### src/rtl/fp32_pkg.sv
// Shared constants and types for the FP32 multiplier datapath.
package fp32_pkg;

  localparam int          BIAS    = 127;
  localparam int          EXP_MAX = 255;
  localparam logic [31:0] QNAN    = 32'h7FC00000;
  localparam int          FRAC_W  = 23;
  localparam int          MANT_W  = 24;
  localparam int          PROD_W  = 48;

  // Everything stage 1 hands to stage 2 apart from the exponent, whose
  // width is a parameter of the block and therefore lives beside this bundle.
  typedef struct packed {
    logic              sign;
    logic              is_nan;
    logic              is_inf;
    logic              is_zero;
    logic [FRAC_W-1:0] frac;
    logic              guard;
    logic              sticky;
  } stage1_t;

endpackage

### src/rtl/redondeo_rne.sv
// Round-to-nearest-even on a normalized 23-bit fraction, with the
// renormalizing exponent bump when the rounding carries out of the fraction.
module redondeo_rne #(
  parameter int EXP_W = 10
) (
  input  logic [fp32_pkg::FRAC_W-1:0] frac_in,
  input  logic                        guard,
  input  logic                        sticky,
  input  logic signed [EXP_W-1:0]     exp_in,
  output logic [fp32_pkg::FRAC_W-1:0] frac_out,
  output logic signed [EXP_W-1:0]     exp_out,
  output logic                        inexact
);
  import fp32_pkg::*;

  logic              round_up;
  logic [MANT_W-1:0] sum;

  // Ties go to the even fraction; a carry out of the fraction (all ones + 1)
  // leaves the fraction zero and moves the binary point up by one.
  assign round_up = guard & (sticky | frac_in[0]);
  assign sum      = {1'b0, frac_in} + {{FRAC_W{1'b0}}, round_up};
  assign frac_out = sum[FRAC_W-1:0];
  assign exp_out  = exp_in + $signed({{(EXP_W-1){1'b0}}, sum[MANT_W-1]});
  assign inexact  = guard | sticky;

endmodule

### src/rtl/normalizacion_redondeo.sv
// Final FP32 multiplier stage: normalize, round to nearest-even, range-check
// and pack. Two pipeline stages with valid/ready on both sides.
module normalizacion_redondeo #(
  parameter int EXP_W = 10,
  parameter int BIAS  = 127
) (
  input  logic                        clk,
  input  logic                        rst_n,
  input  logic                        Valido_in,
  output logic                        Listo_in,
  input  logic                        Signo,
  input  logic [EXP_W-1:0]            Exp_suma,
  input  logic [fp32_pkg::PROD_W-1:0] Producto,
  input  logic                        Es_nan,
  input  logic                        Es_inf,
  input  logic                        Es_cero,
  output logic                        Valido_out,
  input  logic                        Listo_out,
  output logic [31:0]                 Resultado,
  output logic                        Overflow,
  output logic                        Underflow,
  output logic                        Inexacto
);
  import fp32_pkg::*;

  // All-ones exponent; follows the bias if the block is built for another one.
  localparam logic signed [EXP_W-1:0] EXP_SAT  = EXP_W'(EXP_MAX + 2 * (BIAS - fp32_pkg::BIAS));
  localparam logic signed [EXP_W-1:0] EXP_ONE  = EXP_W'(1);
  localparam logic signed [EXP_W-1:0] EXP_ZERO = EXP_W'(0);

  logic                    en1, en2, v1, v2;
  stage1_t                 s1_d, s1_q;
  logic signed [EXP_W-1:0] exp_d, exp_q;
  logic [FRAC_W-1:0]       rnd_frac;
  logic signed [EXP_W-1:0] rnd_exp;
  logic                    rnd_inexact;
  logic [31:0]             res_d;
  logic                    ovf_d, unf_d, inx_d;

  assign en2        = !v2 || Listo_out;
  assign en1        = !v1 || en2;
  assign Listo_in   = en1;
  assign Valido_out = v2;

  // Normalize: the product is either 1x.xxx or 01.xxx, so pick the fraction
  // window by the top bit and bump the exponent when it is set.
  always_comb begin
    s1_d         = '0;
    exp_d        = $signed(Exp_suma);
    s1_d.sign    = Signo;
    s1_d.is_nan  = Es_nan;
    s1_d.is_inf  = Es_inf;
    s1_d.is_zero = Es_cero;
    if (Producto[47]) begin
      s1_d.frac   = Producto[46:24];
      s1_d.guard  = Producto[23];
      s1_d.sticky = |Producto[22:0];
      exp_d       = $signed(Exp_suma) + EXP_ONE;
    end else begin
      s1_d.frac   = Producto[45:23];
      s1_d.guard  = Producto[22];
      s1_d.sticky = |Producto[21:0];
    end
  end

  // Stage-1 valid: cleared by reset, advances whenever stage 1 may load.
  always_ff @(posedge clk) begin
    if (!rst_n) begin
      v1 <= 1'b0;
    end else if (en1) begin
      v1 <= Valido_in;
    end
  end

  // Stage-1 payload only moves on an accepted transfer.
  always_ff @(posedge clk) begin
    if (en1 && Valido_in) begin
      s1_q  <= s1_d;
      exp_q <= exp_d;
    end
  end

  redondeo_rne #(
    .EXP_W (EXP_W)
  ) u_redondeo_rne (
    .frac_in  (s1_q.frac),
    .guard    (s1_q.guard),
    .sticky   (s1_q.sticky),
    .exp_in   (exp_q),
    .frac_out (rnd_frac),
    .exp_out  (rnd_exp),
    .inexact  (rnd_inexact)
  );

  // Pack with special cases first, then range checks on the rounded exponent.
  always_comb begin
    res_d = 32'h0;
    ovf_d = 1'b0;
    unf_d = 1'b0;
    inx_d = 1'b0;
    if (s1_q.is_nan) begin
      res_d = QNAN;
    end else if (s1_q.is_inf) begin
      res_d = {s1_q.sign, 8'hFF, 23'h0};
    end else if (s1_q.is_zero) begin
      res_d = {s1_q.sign, 31'h0};
    end else if (rnd_exp >= EXP_SAT) begin
      res_d = {s1_q.sign, 8'hFF, 23'h0};
      ovf_d = 1'b1;
      inx_d = 1'b1;
    end else if (rnd_exp <= EXP_ZERO) begin
      res_d = {s1_q.sign, 31'h0};
      unf_d = 1'b1;
      inx_d = 1'b1;
    end else begin
      res_d = {s1_q.sign, rnd_exp[7:0], rnd_frac};
      inx_d = rnd_inexact;
    end
  end

  // Output stage: holds its contents while the consumer stalls.
  always_ff @(posedge clk) begin
    if (!rst_n) begin
      v2        <= 1'b0;
      Resultado <= 32'h0;
      Overflow  <= 1'b0;
      Underflow <= 1'b0;
      Inexacto  <= 1'b0;
    end else if (en2) begin
      v2 <= v1;
      if (v1) begin
        Resultado <= res_d;
        Overflow  <= ovf_d;
        Underflow <= unf_d;
        Inexacto  <= inx_d;
      end
    end
  end

endmodule

### config.mk
export PLATFORM = ihp-sg13g2
export DESIGN_NAME = normalizacion_redondeo
export DESIGN_NICKNAME = d
export VERILOG_FILES = /design/src/rtl/fp32_pkg.sv /design/src/rtl/redondeo_rne.sv /design/src/rtl/normalizacion_redondeo.sv
export SDC_FILE = /design/constraint.sdc
export NUM_CORES = 1
export LEC_CHECK = 0
export BUFFER_PORTS_ARGS = -buffer_cell sg13g2_buf_2
export CORE_ASPECT_RATIO = 2
export CORE_MARGIN = 25
export CORE_UTILIZATION = 55
export CTS_CLUSTER_DIAMETER = 100
export CTS_CLUSTER_SIZE = 4
export DETAILED_ROUTE_END_ITERATION = 8
export PLACE_DENSITY = 0.82
export SLEW_MARGIN = 20
export SYNTH_ARGS = -nofsm -noshare
export SYNTH_HDL_FRONTEND = slang
export SYNTH_SLANG_ARGS = --single-unit
export TNS_END_PERCENT = 10
### constraint.sdc
create_clock -name clk -period 2.27 [get_ports clk]
set_input_delay 0.227 -clock clk [delete_from_list [all_inputs] [get_ports clk]]
set_output_delay 0.227 -clock clk [all_outputs]
set_load 0.02 [all_outputs]
# ---- Word level (Yosys, flattened, before mapping)
# Cells that the tools add are included.
dict set report word_totals {
  ff_bits 76
  input_bits 66
  out_inout_bits 37
  elab_cells 51
}
dict set report op_classes {
  addsub 3
  order_cmp 2
  muxes 21
  n_bitwise 3
  reduce_logical 8
}
# op count
set op_table {}
lappend op_table {{$mux W31} 4}
lappend op_table {{$mux W32} 1}
lappend op_table {{$mux W25} 1}
lappend op_table {{$add A23 B1 Y24} 1}
lappend op_table {{$reduce_or A23 Y1} 1}
lappend op_table {{$reduce_or A22 Y1} 1}
lappend op_table {{$mux W1} 14}
lappend op_table {{$add A10 B2 Y10} 1}
lappend op_table {{$add A10 B2 Y10 const B} 1}
lappend op_table {{$ge A10 B9 Y1 const B} 1}
lappend op_table {{$le A10 B1 Y1 const B} 1}
lappend op_table {{$mux W10} 1}
lappend op_table {{$logic_not A1 Y1} 2}
lappend op_table {{$logic_or A1 B1 Y1} 2}
lappend op_table {{$or A1 B1 Y1} 2}
lappend op_table {{$reduce_and A2 Y1} 1}
lappend op_table {{$and A1 B1 Y1} 1}
lappend op_table {{$logic_and A1 B1 Y1} 1}

# ---- Logic depth before layout (Yosys ltp)
# Gate-level depths: netlist (run 1).
dict set report depth {
  ltp_word 10
  ltp_mapped 10
  depth_no_buf 6
}

# ---- Modules after synthesis
# A second synthesis (run 1) with hierarchy kept.
dict set report unflattened {
  hier_cells 477
  area_unflattened_um2 7629.6
}
# mod instances cells_each area_per_inst_um2 seq_area_each_um2
set modules_own_cells {}
lappend modules_own_cells {normalizacion_redondeo 1 387 6568.1 3723.1}
lappend modules_own_cells {redondeo_rne 1 90 1061.4 0.0}

# ---- Worst setup path after synthesis (run 1)
# No wires, ideal clock.
dict set report synth_timing {
  kind {reg2reg}
  start {register s1_q[1] in the netlist's numbering}
  end {register Resultado[28]}
  setup_ps 139
  arrival_time_ps 1299
  required_ps 2131
  slack_ps 832
  stages_incl_launch_ff 10
  n_path_buf 3
  period_less_slack_ps 1438
  path_cell_list {dfrbpq_1 > buf_8 > nand4_1 > buf_4 > nor4_2 > buf_1 > nand4_1 > xnor2_1 > nand2_1 > a221oi_1}
}
dict set report synth_via {
  elab_chain_len 9
  elab_cells_between_ends 10
  cone_classes {2 x add/sub; 2 x order compare; 5 x mux; 1 x bitwise}
}
# item line_no
set synth_lines {}
lappend synth_lines {{start: declaration} normalizacion_redondeo.sv:32} ;# stage1_t s1_d, s1_q;
lappend synth_lines {{start signal: assignment} normalizacion_redondeo.sv:78} ;# s1_q <= s1_d;
lappend synth_lines {{$and A1 B1 Y1 (*)} redondeo_rne.sv:21} ;# assign round_up = guard & (sticky | frac_in[0]);
lappend synth_lines {{$add A23 B1 Y24 (*)} redondeo_rne.sv:22} ;# assign sum = {1'b0, frac_in} + {{FRAC_W{1'b0}}, round_up};
lappend synth_lines {{$add A10 B2 Y10 (*)} redondeo_rne.sv:24} ;# assign exp_out = exp_in + $signed({{(EXP_W-1){1'b0}}, sum[MANT_W-1]});
lappend synth_lines {{$le A10 B1 Y1} normalizacion_redondeo.sv:111} ;# end else if (rnd_exp <= EXP_ZERO) begin
lappend synth_lines {{$mux W31} normalizacion_redondeo.sv:111}
lappend synth_lines {{$mux W31 (*)} normalizacion_redondeo.sv:107} ;# end else if (rnd_exp >= EXP_SAT) begin
lappend synth_lines {{$mux W31 (*)} normalizacion_redondeo.sv:105} ;# end else if (s1_q.is_zero) begin
lappend synth_lines {{$mux W31 (*)} normalizacion_redondeo.sv:103} ;# end else if (s1_q.is_inf) begin
lappend synth_lines {{$mux W32 (*)} normalizacion_redondeo.sv:101} ;# if (s1_q.is_nan) begin
lappend synth_lines {{end signal: assignment} normalizacion_redondeo.sv:132} ;# Resultado <= res_d;
lappend synth_lines {{end: declaration} normalizacion_redondeo.sv:19} ;# output logic [31:0] Resultado,
# Mark *: on every way between the ends. The rest lies on a longest branch, timed or not.
# A chain may end at the register's enable or synchronous reset.

# ---- Worst setup path in the final report (run 1)
dict set report layout_timing {
  start {register s1_q[1] in the netlist's numbering}
  end {register Resultado[1]}
}
dict set report layout_via {
  elab_chain_len 9
  elab_cells_between_ends 10
  cone_classes {2 x add/sub; 2 x order compare; 5 x mux; 1 x bitwise}
}
# item line_no
set layout_lines {}
lappend layout_lines {{$and A1 B1 Y1 (*)} redondeo_rne.sv:21}
lappend layout_lines {{$add A23 B1 Y24 (*)} redondeo_rne.sv:22}
lappend layout_lines {{$add A10 B2 Y10} redondeo_rne.sv:24}
lappend layout_lines {{$le A10 B1 Y1} normalizacion_redondeo.sv:111}
lappend layout_lines {{$mux W31} normalizacion_redondeo.sv:111}
lappend layout_lines {{$mux W31 (*)} normalizacion_redondeo.sv:107}
lappend layout_lines {{$mux W31 (*)} normalizacion_redondeo.sv:105}
lappend layout_lines {{$mux W31 (*)} normalizacion_redondeo.sv:103}
lappend layout_lines {{$mux W32 (*)} normalizacion_redondeo.sv:101}
# Marked as above.

==> flow_metrics.py, run 1 <==
metrics = {
    "timing": {
        "tightest_slew_ns": 0.414,
        "finalHoldViolCount": 0,
        "fin_crit_ns": 1.87,
        "finClkSkew_ns": 0.00751,
        "slew_headroom_pct": 83.5,
        "whs_ns": 0.127,
        "fin_ws_ns": 0.397,
        "min_period_over_period_pct": 82.5,
        "fmax_ghz": 0.534,
        "drv_fanout": 1,
        "maxSlewViolCount": 0,
        "setup_viol": 0,
        "finalSetupTns_ns": 0,
        "rsz0062_at_grt": "false",
    },
    "global_routing": {
        "grt_usage_pct": 8.14,
        "grt_max_degree": 17,
        "grt_pass1_wl_mm": 25.7,
        "grt_overflow_total": 0,
        "antenna_found_initial": 0,
        "grt_pass1_vias": 3733,
    },
    "critical_path": {
        "critPathLaunchType": "flop",
        "regToRegSetupSlack_ns": 0.40,
        "path_class": "flop to flop",
        "timing.rr.start": "s1_q[1]",
        "cp.depth": 8,
        "cp.arrival_ns": 2.04,
        "crit_fanout": 8,
        "crit_family": "simple AND/OR/NAND/NOR gates",
        "crit_required_ns": 2.43,
        "r2r-end": "Resultado[1]",
        "reg2reg_depth": 8,
        "worst_path_max_delay_cell": "nor4_2",
        "path_cells": "nand4_1 > nor4_2 > buf_1 > a21oi_2 > o21ai_1 > nand2b_1 > buf_1 > o21ai_1",
        "max_stage_delay_ns": 0.27,
        "path_buf_inv": 2,
        "worstSetupEndpointType": "flop",
    },
    "drt": {
        "finalWirelength_mm": 17.0,
        "post_drt_wl_per_cell_um": 25.3,
        "num_vias": 3823,
        "route.detailed.drc": 0,
        "firstDrtPassIters": 4,
        "via_per_inst": 5.69,
        "drt_iter0_drc": 276,
        "drtAntennaViolNets": 0,
    },
    "placed_design": {
        "post-place-ws_ns": 0.443,
        "port_buffers": 102,
        "gp_congestion": 0.575,
        "hpwl_mm": 14.2,
    },
    "die": {
        "num_rows": 43,
        "pin_count": 103,
        "well_tap_count": 0,
        "core_area_mm2": 0.0134,
        "die_height_um": 217,
        "start_util_pct": 56.9,
        "die_area_mm2": 0.0289,
        "die_w_um": 133,
    },
    "clocking": {
        "clk_latency_ns": 0.29,
        "holdBufCountCts": 0,
        "cts.root.buffer_cell": "buf_8",
        "cts_setup_buffers": 0,
        "cts_sinks": 76,
        "cts_tree": "built",
        "clockBufferDepth": 2,
        "cts_resized": 0,
        "cts_made_buffers": 17,
        "h-tree-depth": 4,
        "cts.reportedPaths.clkPinSlew_ns": 0.03,
    },
    "synth": {
        "synth_flop_cell": "dfrbpq_1",
        "yosysWarnings": 1,
        "synth_cell_types": 32,
        "ys_ff_latch": 76,
        "syn_inst": 479,
        "seq_area_frac_synth_pct": 48.8,
        "netlist_area_mm2": 0.00764,
        "syn_area_per_cell_um2": 15.9,
    },
    "final_layout": {
        "area_growth_pct": 28.0,
        "drive_gt1_share_pct": 18.6,
        "num_antenna_cells": 0,
        "fin_nets": 736,
    },
    "pwr": {
        "p_leak_nw": 288,
        "cellPowerDensity_mw_per_mm2": 383,
        "peakVddDrop_mv": 3.61,
    },
    "hold_path": {
        "whs_path_depth": 3,
        "hold_path_end": "v1",
        "hold_start": "Valido_in",
        "min_path_type": "primary input to flop",
    },
    "outcome": {
        "status": "finished with violations",
        "violations": "fanout limit",
    },
    "run": {
        "cap_violations": 0,
    },
}
-- worst max-delay path by stage --
stage,start,to
6_report,s1_q[1],Resultado[1]
5_1_grt,s1_q[1],Resultado[8]
4_1_cts,s1_q[1],Resultado[1]
3_5_place_dp,s1_q[1],Resultado[1]
3_3_place_gp,s1_q[1],Resultado[3]
2_1_floorplan,s1_q[1],Resultado[28]
-- where the power goes --
group	switching [W]	total, W	internal [W]
registers	0.0000676	0.00198	0.00191
logic	0.000157	0.000281	0.000124
clock network	0.000427	0.00149	0.00106
total	0.000652	0.00374	0.00309
-- cell usage after synthesis (all sizes together), types with 4 or more instances --
cell     n  area, um^2
mux2     7         127
nor3     4        36.3
nand2   81         588
inv     16        87.1
nand3   15         136
o21ai   65         590
nor2b   26         236
and2     8        72.6
xor2    22         319
nor2    10        72.6
and3     5        63.5
a221oi   5        72.6
buf     36         328
dfrbpq  76        3720
a21oi   38         361
nand2b   4        36.3
and4     8         116
nor4    11         142
xnor2   17         247
nand4   13         142
-- metal layers --
| metal | wire, um | global-route usage, % |
|---|---|---|
| Metal5 | 0 | 0 |
| Metal2 | 10200 | 23.5 |
| Metal4 | 729 | 0.406 |
| Metal3 | 6040 | 10.1 |
-- cells by family after synthesis --
family / after synthesis / share of synthesized area (%)
AOI/OAI and AO/OA: 111 / 13.9
xor gates and xnor gates: 39 / 7.41
buffers and inverters: 52 / 5.44
DFF: 76 / 48.8
muxes: 7 / 1.66
other: 1 / 0.0950
and+or+nand+nor: 193 / 22.8
-- state kept, by name, summed over array words and instances, names as in the netlist --
name        count
Underflow       1
Overflow        1
Inexacto        1
Resultado      32
exp_q          10
s1_q           29
v1              1
Valido_out      1
-- layout make-up --
class | instances | area [um^2]
Fill cell | 633 | 3640
Timing Repair Buffer | 133 | 1150
Clock buffer | 17 | 749
Multi-Input combinational cell | 350 | 3490
Clock inverter | 4 | 21.8
Sequential cell | 76 | 3720
Inverter | 16 | 87.1
Tie cell | 76 | 552
-- worst min-delay path, delay by kind of cell --
family                 cells  cell delay [ns]
AO/OA/AOI/OAI              1             0.06
buffers and inverters      2             0.09
-- layout by cell type, fill, tap and decap left out --
| cell | n |
|---|---|
| nand4_1 | 13 |
| a21o_1 | 2 |
| mux2_1 | 7 |
| and3_1 | 5 |
| nand2b_1 | 4 |
| tiehi | 76 |
| or3_1 | 2 |
| and2_1 | 8 |
| buf_8 | 1 |
| xnor2_1 | 17 |
| a22oi_1 | 1 |
| buf_16 | 16 |
| inv_1 | 20 |
| nor3_1 | 4 |
| a21oi_1 | 35 |
| o21ai_1 | 65 |
| or4_1 | 2 |
| nand2_1 | 81 |
| buf_2 | 103 |
| nor2_1 | 10 |
| dfrbpq_1 | 76 |
| nand3b_1 | 2 |
| or2_1 | 2 |
| nor4_2 | 2 |
| xor2_1 | 22 |
| a221oi_1 | 5 |
| nor4_1 | 9 |
| a21oi_2 | 3 |
| nand3_1 | 15 |
| buf_1 | 30 |
| nor2b_1 | 26 |
| and4_1 | 8 |
-- per-stage QoR --
step	cell area (um^2)	instances	utilization [%]	total power, W
2_1_floorplan	8180	554	-	0.00215
3_3_place_gp	9000	651	67.1	0.00225
3_5_place_dp	9000	651	67.1	0.00227
4_1_cts	9780	672	72.9	0.00376
5_1_grt	9780	672	72.9	0.00386
6_report	9780	672	72.9	0.00374
No activity file was read; power rests on OpenSTA's default activity.
==> inputs of run 2 (changes only) <==
Settings changed: CORE_UTILIZATION 55 to 50, PLACE_DENSITY 0.82 to 0.78.
Clock period 2.27 ns to 1.6 ns, I/O delays scaled along.
==> flow_metrics.py, run 2 (synthesized netlist as in run 1, its figures left out) <==
metrics = {
    "die": {
        "num_rows": 45,
        "core_area_mm2": 0.0148,
        "die_area_mm2": 0.0309,
        "die_height_um": 225,
        "start_util_pct": 51.7,
        "well_tap_count": 0,
        "pin_count": 103,
        "die_w_um": 137,
    },
    "clocking": {
        "cts.root.buffer_cell": "buf_8",
        "cts_tree": "built",
        "clk_latency_ns": 0.30,
        "h-tree-depth": 4,
        "holdBufCountCts": 0,
        "cts_made_buffers": 17,
        "clockBufferDepth": 2,
        "cts_sinks": 76,
        "cts.reportedPaths.clkPinSlew_ns": 0.03,
    },
    "critical_path": {
        "cp.arrival_ns": 1.65,
        "worstSetupEndpointType": "flop",
        "path_buf_inv": 2,
        "path_class": "flop to flop",
        "max_stage_delay_ns": 0.22,
        "crit_fanout": 6,
        "crit_family": "simple AND/OR/NAND/NOR gates",
        "worst_path_max_delay_cell": "nor4_2",
        "reg2reg_depth": 8,
        "r2r-end": "Resultado[27]",
        "crit_required_ns": 1.74,
        "timing.rr.start": "s1_q[11]",
        "cp_common_cell": "nand4_1",
        "critPathLaunchType": "flop",
        "regToRegSetupSlack_ns": 0.09,
        "path_cells": "nand4_1 > nor4_2 > buf_4 > buf_2 > nand4_1 > xnor2_1 > nand2_1 > a221oi_1",
    },
    "hold_path": {
        "whs_path_depth": 3,
        "hold_start": "Valido_in",
        "hold_path_end": "v1",
        "min_path_type": "primary input to flop",
    },
    "final_layout": {
        "area_growth_pct": 30.8,
        "final_common_cell": "buf_2",
        "largest_reg_flops": 32,
        "fin_cells": 694,
        "fin_nets": 758,
        "num_antenna_cells": 0,
        "drive_gt1_share_pct": 20.7,
        "ff_latch_area_mm2": 0.00372,
        "regMostFlops": "Resultado",
        "design_area_mm2": 0.00999,
        "reg_top3": "Resultado: 32 flops, s1_q: 29 flops, exp_q: 10 flops",
        "final_cell_mix": "116 x buf_2, 81 x nand2_1, 76 x dfrbpq_1, 76 x tiehi, 65 x o21ai_1",
        "n_fill_cell": 733,
        "multi_input_area_mm2": 0.00350,
    },
    "drt": {
        "finalWirelength_mm": 17.3,
        "post_drt_wl_per_cell_um": 25.0,
        "firstDrtPassIters": 5,
        "drt_iter0_drc": 251,
        "route.detailed.drc": 0,
        "drtAntennaViolNets": 0,
        "num_vias": 3910,
        "via_per_inst": 5.63,
    },
    "pwr": {
        "internal_power_w": 0.00440,
        "seqPwrFrac_pct": 52.3,
        "swShare_pct": 17.5,
        "cellPowerDensity_mw_per_mm2": 534,
        "p_comb_share_pct": 8.1,
        "p_clk_share_pct": 39.6,
        "p_switching_w": 0.000931,
        "p_leak_nw": 359,
        "peakVddDrop_mv": 6.24,
    },
    "timing": {
        "finClkSkew_ns": 0.00515,
        "fmax_ghz": 0.662,
        "min_period_over_period_pct": 94.5,
        "slew_headroom_pct": 84.2,
        "setup_viol": 0,
        "drv_fanout": 1,
        "tightest_slew_ns": 0.397,
        "finalHoldViolCount": 0,
        "maxSlewViolCount": 0,
        "fin_crit_ns": 1.51,
    },
    "global_routing": {
        "antenna_found_initial": 0,
        "grt_pass1_wl_mm": 26.3,
        "grt_overflow_total": 0,
        "grt_usage_pct": 7.71,
        "grt_max_degree": 17,
        "grt_pass1_vias": 3820,
    },
    "placed_design": {
        "numPlacedInstances": 669,
        "gp_congestion": 0.575,
        "hpwl_mm": 14.7,
        "placed_cell_area_mm2": 0.00916,
        "port_buffers": 102,
    },
    "run": {
        "cap_violations": 0,
    },
    "outcome": {
        "violations": "fanout limit",
        "status": "finished with violations",
    },
}
[run 2: cell count changes in the layout (fill, tap and decap cells not counted), sizes merged]
cell	before	now
buf	150	172
[run 2: area by class of cell]
cell class | count | share of cell area [%]
Clock inverter | 4 | 0.218
Clock buffer | 17 | 7.50
Timing Repair Buffer | 155 | 13.6
Multi-Input combinational cell | 350 | 35.0
Tie cell | 76 | 5.52
Inverter | 16 | 0.872
Sequential cell | 76 | 37.3
[run 2: repair_timing]
item | 4_1_cts | 5_1_grt
setup buffers | 1 | 3
pin swaps | 0 | 6
resized for setup | 0 | 5
endpoints found under the setup margin | 2 | 30
gates cloned | 0 | 0
[run 2: worst max-delay path by stage]
stage                    end  cells after the start     start
3_3_place_gp   Resultado[20]                      7  s1_q[16]
2_1_floorplan  Resultado[28]                      9   s1_q[1]
4_1_cts        Resultado[14]                      9   s1_q[3]
5_1_grt        Resultado[27]                      8   s1_q[3]
6_report       Resultado[27]                      8  s1_q[11]
3_5_place_dp   Resultado[21]                      7  s1_q[16]
[run 2: power by group through the flow]
stage          Combinational (W)  Clock (W)  Sequential (W)
4_1_cts                 0.000428    0.00214         0.00279
5_1_grt                 0.000483    0.00221         0.00280
3_5_place_dp            0.000426          0         0.00281
2_1_floorplan           0.000263          0         0.00279
3_3_place_gp            0.000412          0         0.00280
6_report                0.000433    0.00211         0.00279
[run 2: worst register-to-register path, stage delays in order (launching register included)]
cell,delay (ns)
dfrbpq_1,0.19
nand4_1,0.16
nor4_2,0.22
buf_4,0.17
buf_2,0.10
nand4_1,0.16
xnor2_1,0.11
nand2_1,0.08
a221oi_1,0.18
[run 2: stage by stage]
stage | TNS [ns] | worst slack, ns | hold slack [ns] | utilization (%) | power, W
4_1_cts | 0 | 0.0515 | 0.0389 | 67.3 | 0.00535
2_1_floorplan | 0 | 0.162 | 0.245 | - | 0.00306
3_5_place_dp | 0 | 0.0210 | 0.277 | 62.0 | 0.00323
6_report | 0 | 0.0884 | 0.0560 | 67.6 | 0.00533
5_1_grt | -0.0278 | -0.00901 | 0.0336 | 67.6 | 0.00549
3_3_place_gp | 0 | 0.0882 | 0.272 | 62.0 | 0.00322
[run 2: per-layer routing]
layer / routed length (um) / GRT usage, % / vias to the layer above
Metal1: - / - / 2054
Metal2: 10100 / 21.7 / 1706
Metal3: 6330 / 10.2 / 148
Metal4: 881 / 0.246 / 2
Metal5: 10 / 0 / -
==> inputs of run 3 (changes only) <==
Settings changed: CORE_UTILIZATION 50 to 40, PLACE_DENSITY 0.78 to 0.62.
Clock period 1.6 ns to 1.4 ns, I/O delays scaled along.
==> flow_metrics.py, run 3 (synthesized netlist as in run 1, its figures left out) <==
metrics = {
    "drt": {
        "drt_iter0_drc": 169,
        "num_vias": 3911,
        "via_per_inst": 5.40,
        "post_drt_wl_per_cell_um": 24.2,
        "route.detailed.drc": 0,
        "finalWirelength_mm": 17.5,
        "firstDrtPassIters": 5,
        "drtAntennaViolNets": 0,
    },
    "critical_path": {
        "worstSetupEndpointType": "flop",
        "critPathLaunch": "s1_q[1]",
        "cp.arrival_ns": 1.54,
        "reg2reg_depth": 9,
        "regToRegSetupSlack_ns": 0.01,
        "timing.rr.start": "s1_q[1]",
        "critPathLaunchType": "flop",
        "crit_required_ns": 1.55,
        "crit_fanout": 6,
        "path_class": "flop to flop",
        "r2r-end": "Resultado[26]",
    },
    "final_layout": {
        "n_fill_cell": 1071,
        "regMostFlops": "Resultado",
        "largest_reg_flops": 32,
        "fin_cells": 724,
        "final_common_cell": "buf_2",
        "ff_latch_area_mm2": 0.00372,
        "area_growth_pct": 35.4,
        "final_cell_mix": "112 x buf_2, 81 x nand2_1, 76 x tiehi, 75 x dfrbpq_1",
        "reg_top3": "Resultado: 32 flops, s1_q: 29 flops, exp_q: 10 flops",
        "drive_gt1_share_pct": 20.2,
        "multi_input_area_mm2": 0.00351,
        "num_antenna_cells": 0,
        "fin_nets": 788,
    },
    "timing": {
        "rsz0062_at_grt": "true",
        "fin_crit_ns": 1.39,
        "finClkSkew_ns": 0.00955,
        "finalSetupTns_ns": 0,
        "slew_headroom_pct": 86.3,
        "drv_fanout": 1,
        "min_period_over_period_pct": 99.1,
        "fmax_ghz": 0.721,
        "finalHoldViolCount": 0,
        "setup_viol": 0,
        "fin_ws_ns": 0.0124,
        "tightest_slew_ns": 0.343,
        "whs_ns": 0.0277,
        "maxSlewViolCount": 0,
    },
    "placed_design": {
        "hpwl_mm": 14.9,
        "numPlacedInstances": 702,
        "post-place-ws_ns": -0.00894,
        "port_buffers": 102,
        "gp_congestion": 0.532,
    },
    "clocking": {
        "cts_tree": "built",
        "h-tree-depth": 4,
        "cts.reportedPaths.clkPinSlew_ns": 0.03,
        "clk_latency_ns": 0.30,
        "cts_sinks": 76,
        "cts.root.buffer_cell": "buf_8",
        "cts_made_buffers": 17,
        "clockBufferDepth": 2,
    },
    "run": {
        "cap_violations": 0,
    },
    "die": {
        "die_w_um": 148,
        "start_util_pct": 40.9,
        "die_height_um": 245,
        "num_rows": 51,
        "pin_count": 103,
        "die_area_mm2": 0.0362,
        "core_area_mm2": 0.0187,
        "well_tap_count": 0,
    },
    "hold_path": {
        "min_path_type": "primary input to flop",
        "hold_start": "Valido_in",
        "whs_path_depth": 3,
        "hold_path_end": "v1",
    },
    "global_routing": {
        "grt_max_degree": 17,
        "grt_pass1_wl_mm": 26.2,
        "antenna_found_initial": 0,
        "grt_overflow_total": 0,
        "grt_pass1_vias": 3953,
        "grt_usage_pct": 6.64,
    },
    "outcome": {
        "status": "finished with violations",
        "violations": "fanout limit",
    },
    "pwr": {
        "peakVddDrop_mv": 8.59,
        "cellPowerDensity_mw_per_mm2": 594,
        "p_leak_nw": 579,
        "total_power_w": 0.00614,
    },
}
[run 3: worst max path at each step]
stage / endpoint
after global routing: Resultado[29]
after global placement: Resultado[6]
final: Resultado[26]
after detailed placement: Resultado[12]
after CTS: Resultado[30]
after floorplan: Resultado[14]
[run 3: layout make-up]
type / instances / area share (%)
Clock buffer: 17 / 7.25
Clock inverter: 4 / 0.211
Inverter: 16 / 0.843
Multi-Input combinational cell: 350 / 34.0
Sequential cell: 76 / 36.0
Tie cell: 76 / 5.34
Timing Repair Buffer: 185 / 16.3
[run 3: per-stage QoR]
stage / utilization (%) / instance area (um^2)
floorplan: - / 8180
CTS: 54.8 / 10300
global placement: 50.6 / 9450
detailed placement: 50.6 / 9450
global route: 55.3 / 10300
finish: 55.3 / 10300
[run 3: report_power, final]
group	internal, W	switching, W
sequential	0.00310	0.0000634
combinational	0.000244	0.000314
clock	0.00172	0.000705
total	0.00506	0.00108
[run 3: layer usage]
metal	wire, um	GRT usage, %	part of all wire [%]	up-vias
Metal1	-	-	-	2117
Metal2	10500	18.6	60	1715
Metal3	6560	8.87	37	79
Metal4	454	0.174	2.6	0
Metal5	0	0	0	-
[run 3: what timing repair did]
action	CTS	global route
setup endpoints to repair	11	33
setup buffers	1	0
resized for setup	4	9
hold buffers	0	0
pin swaps	3	20
[run 3: worst max-delay path: stages (launching register included)]
cell	delay [ns]
dfrbpq_2	0.18
nand4_1	0.12
buf_4	0.11
nor4_2	0.08
buf_2	0.14
buf_1	0.08
nand3_1	0.08
buf_2	0.12
o21ai_1	0.24
a221oi_1	0.09
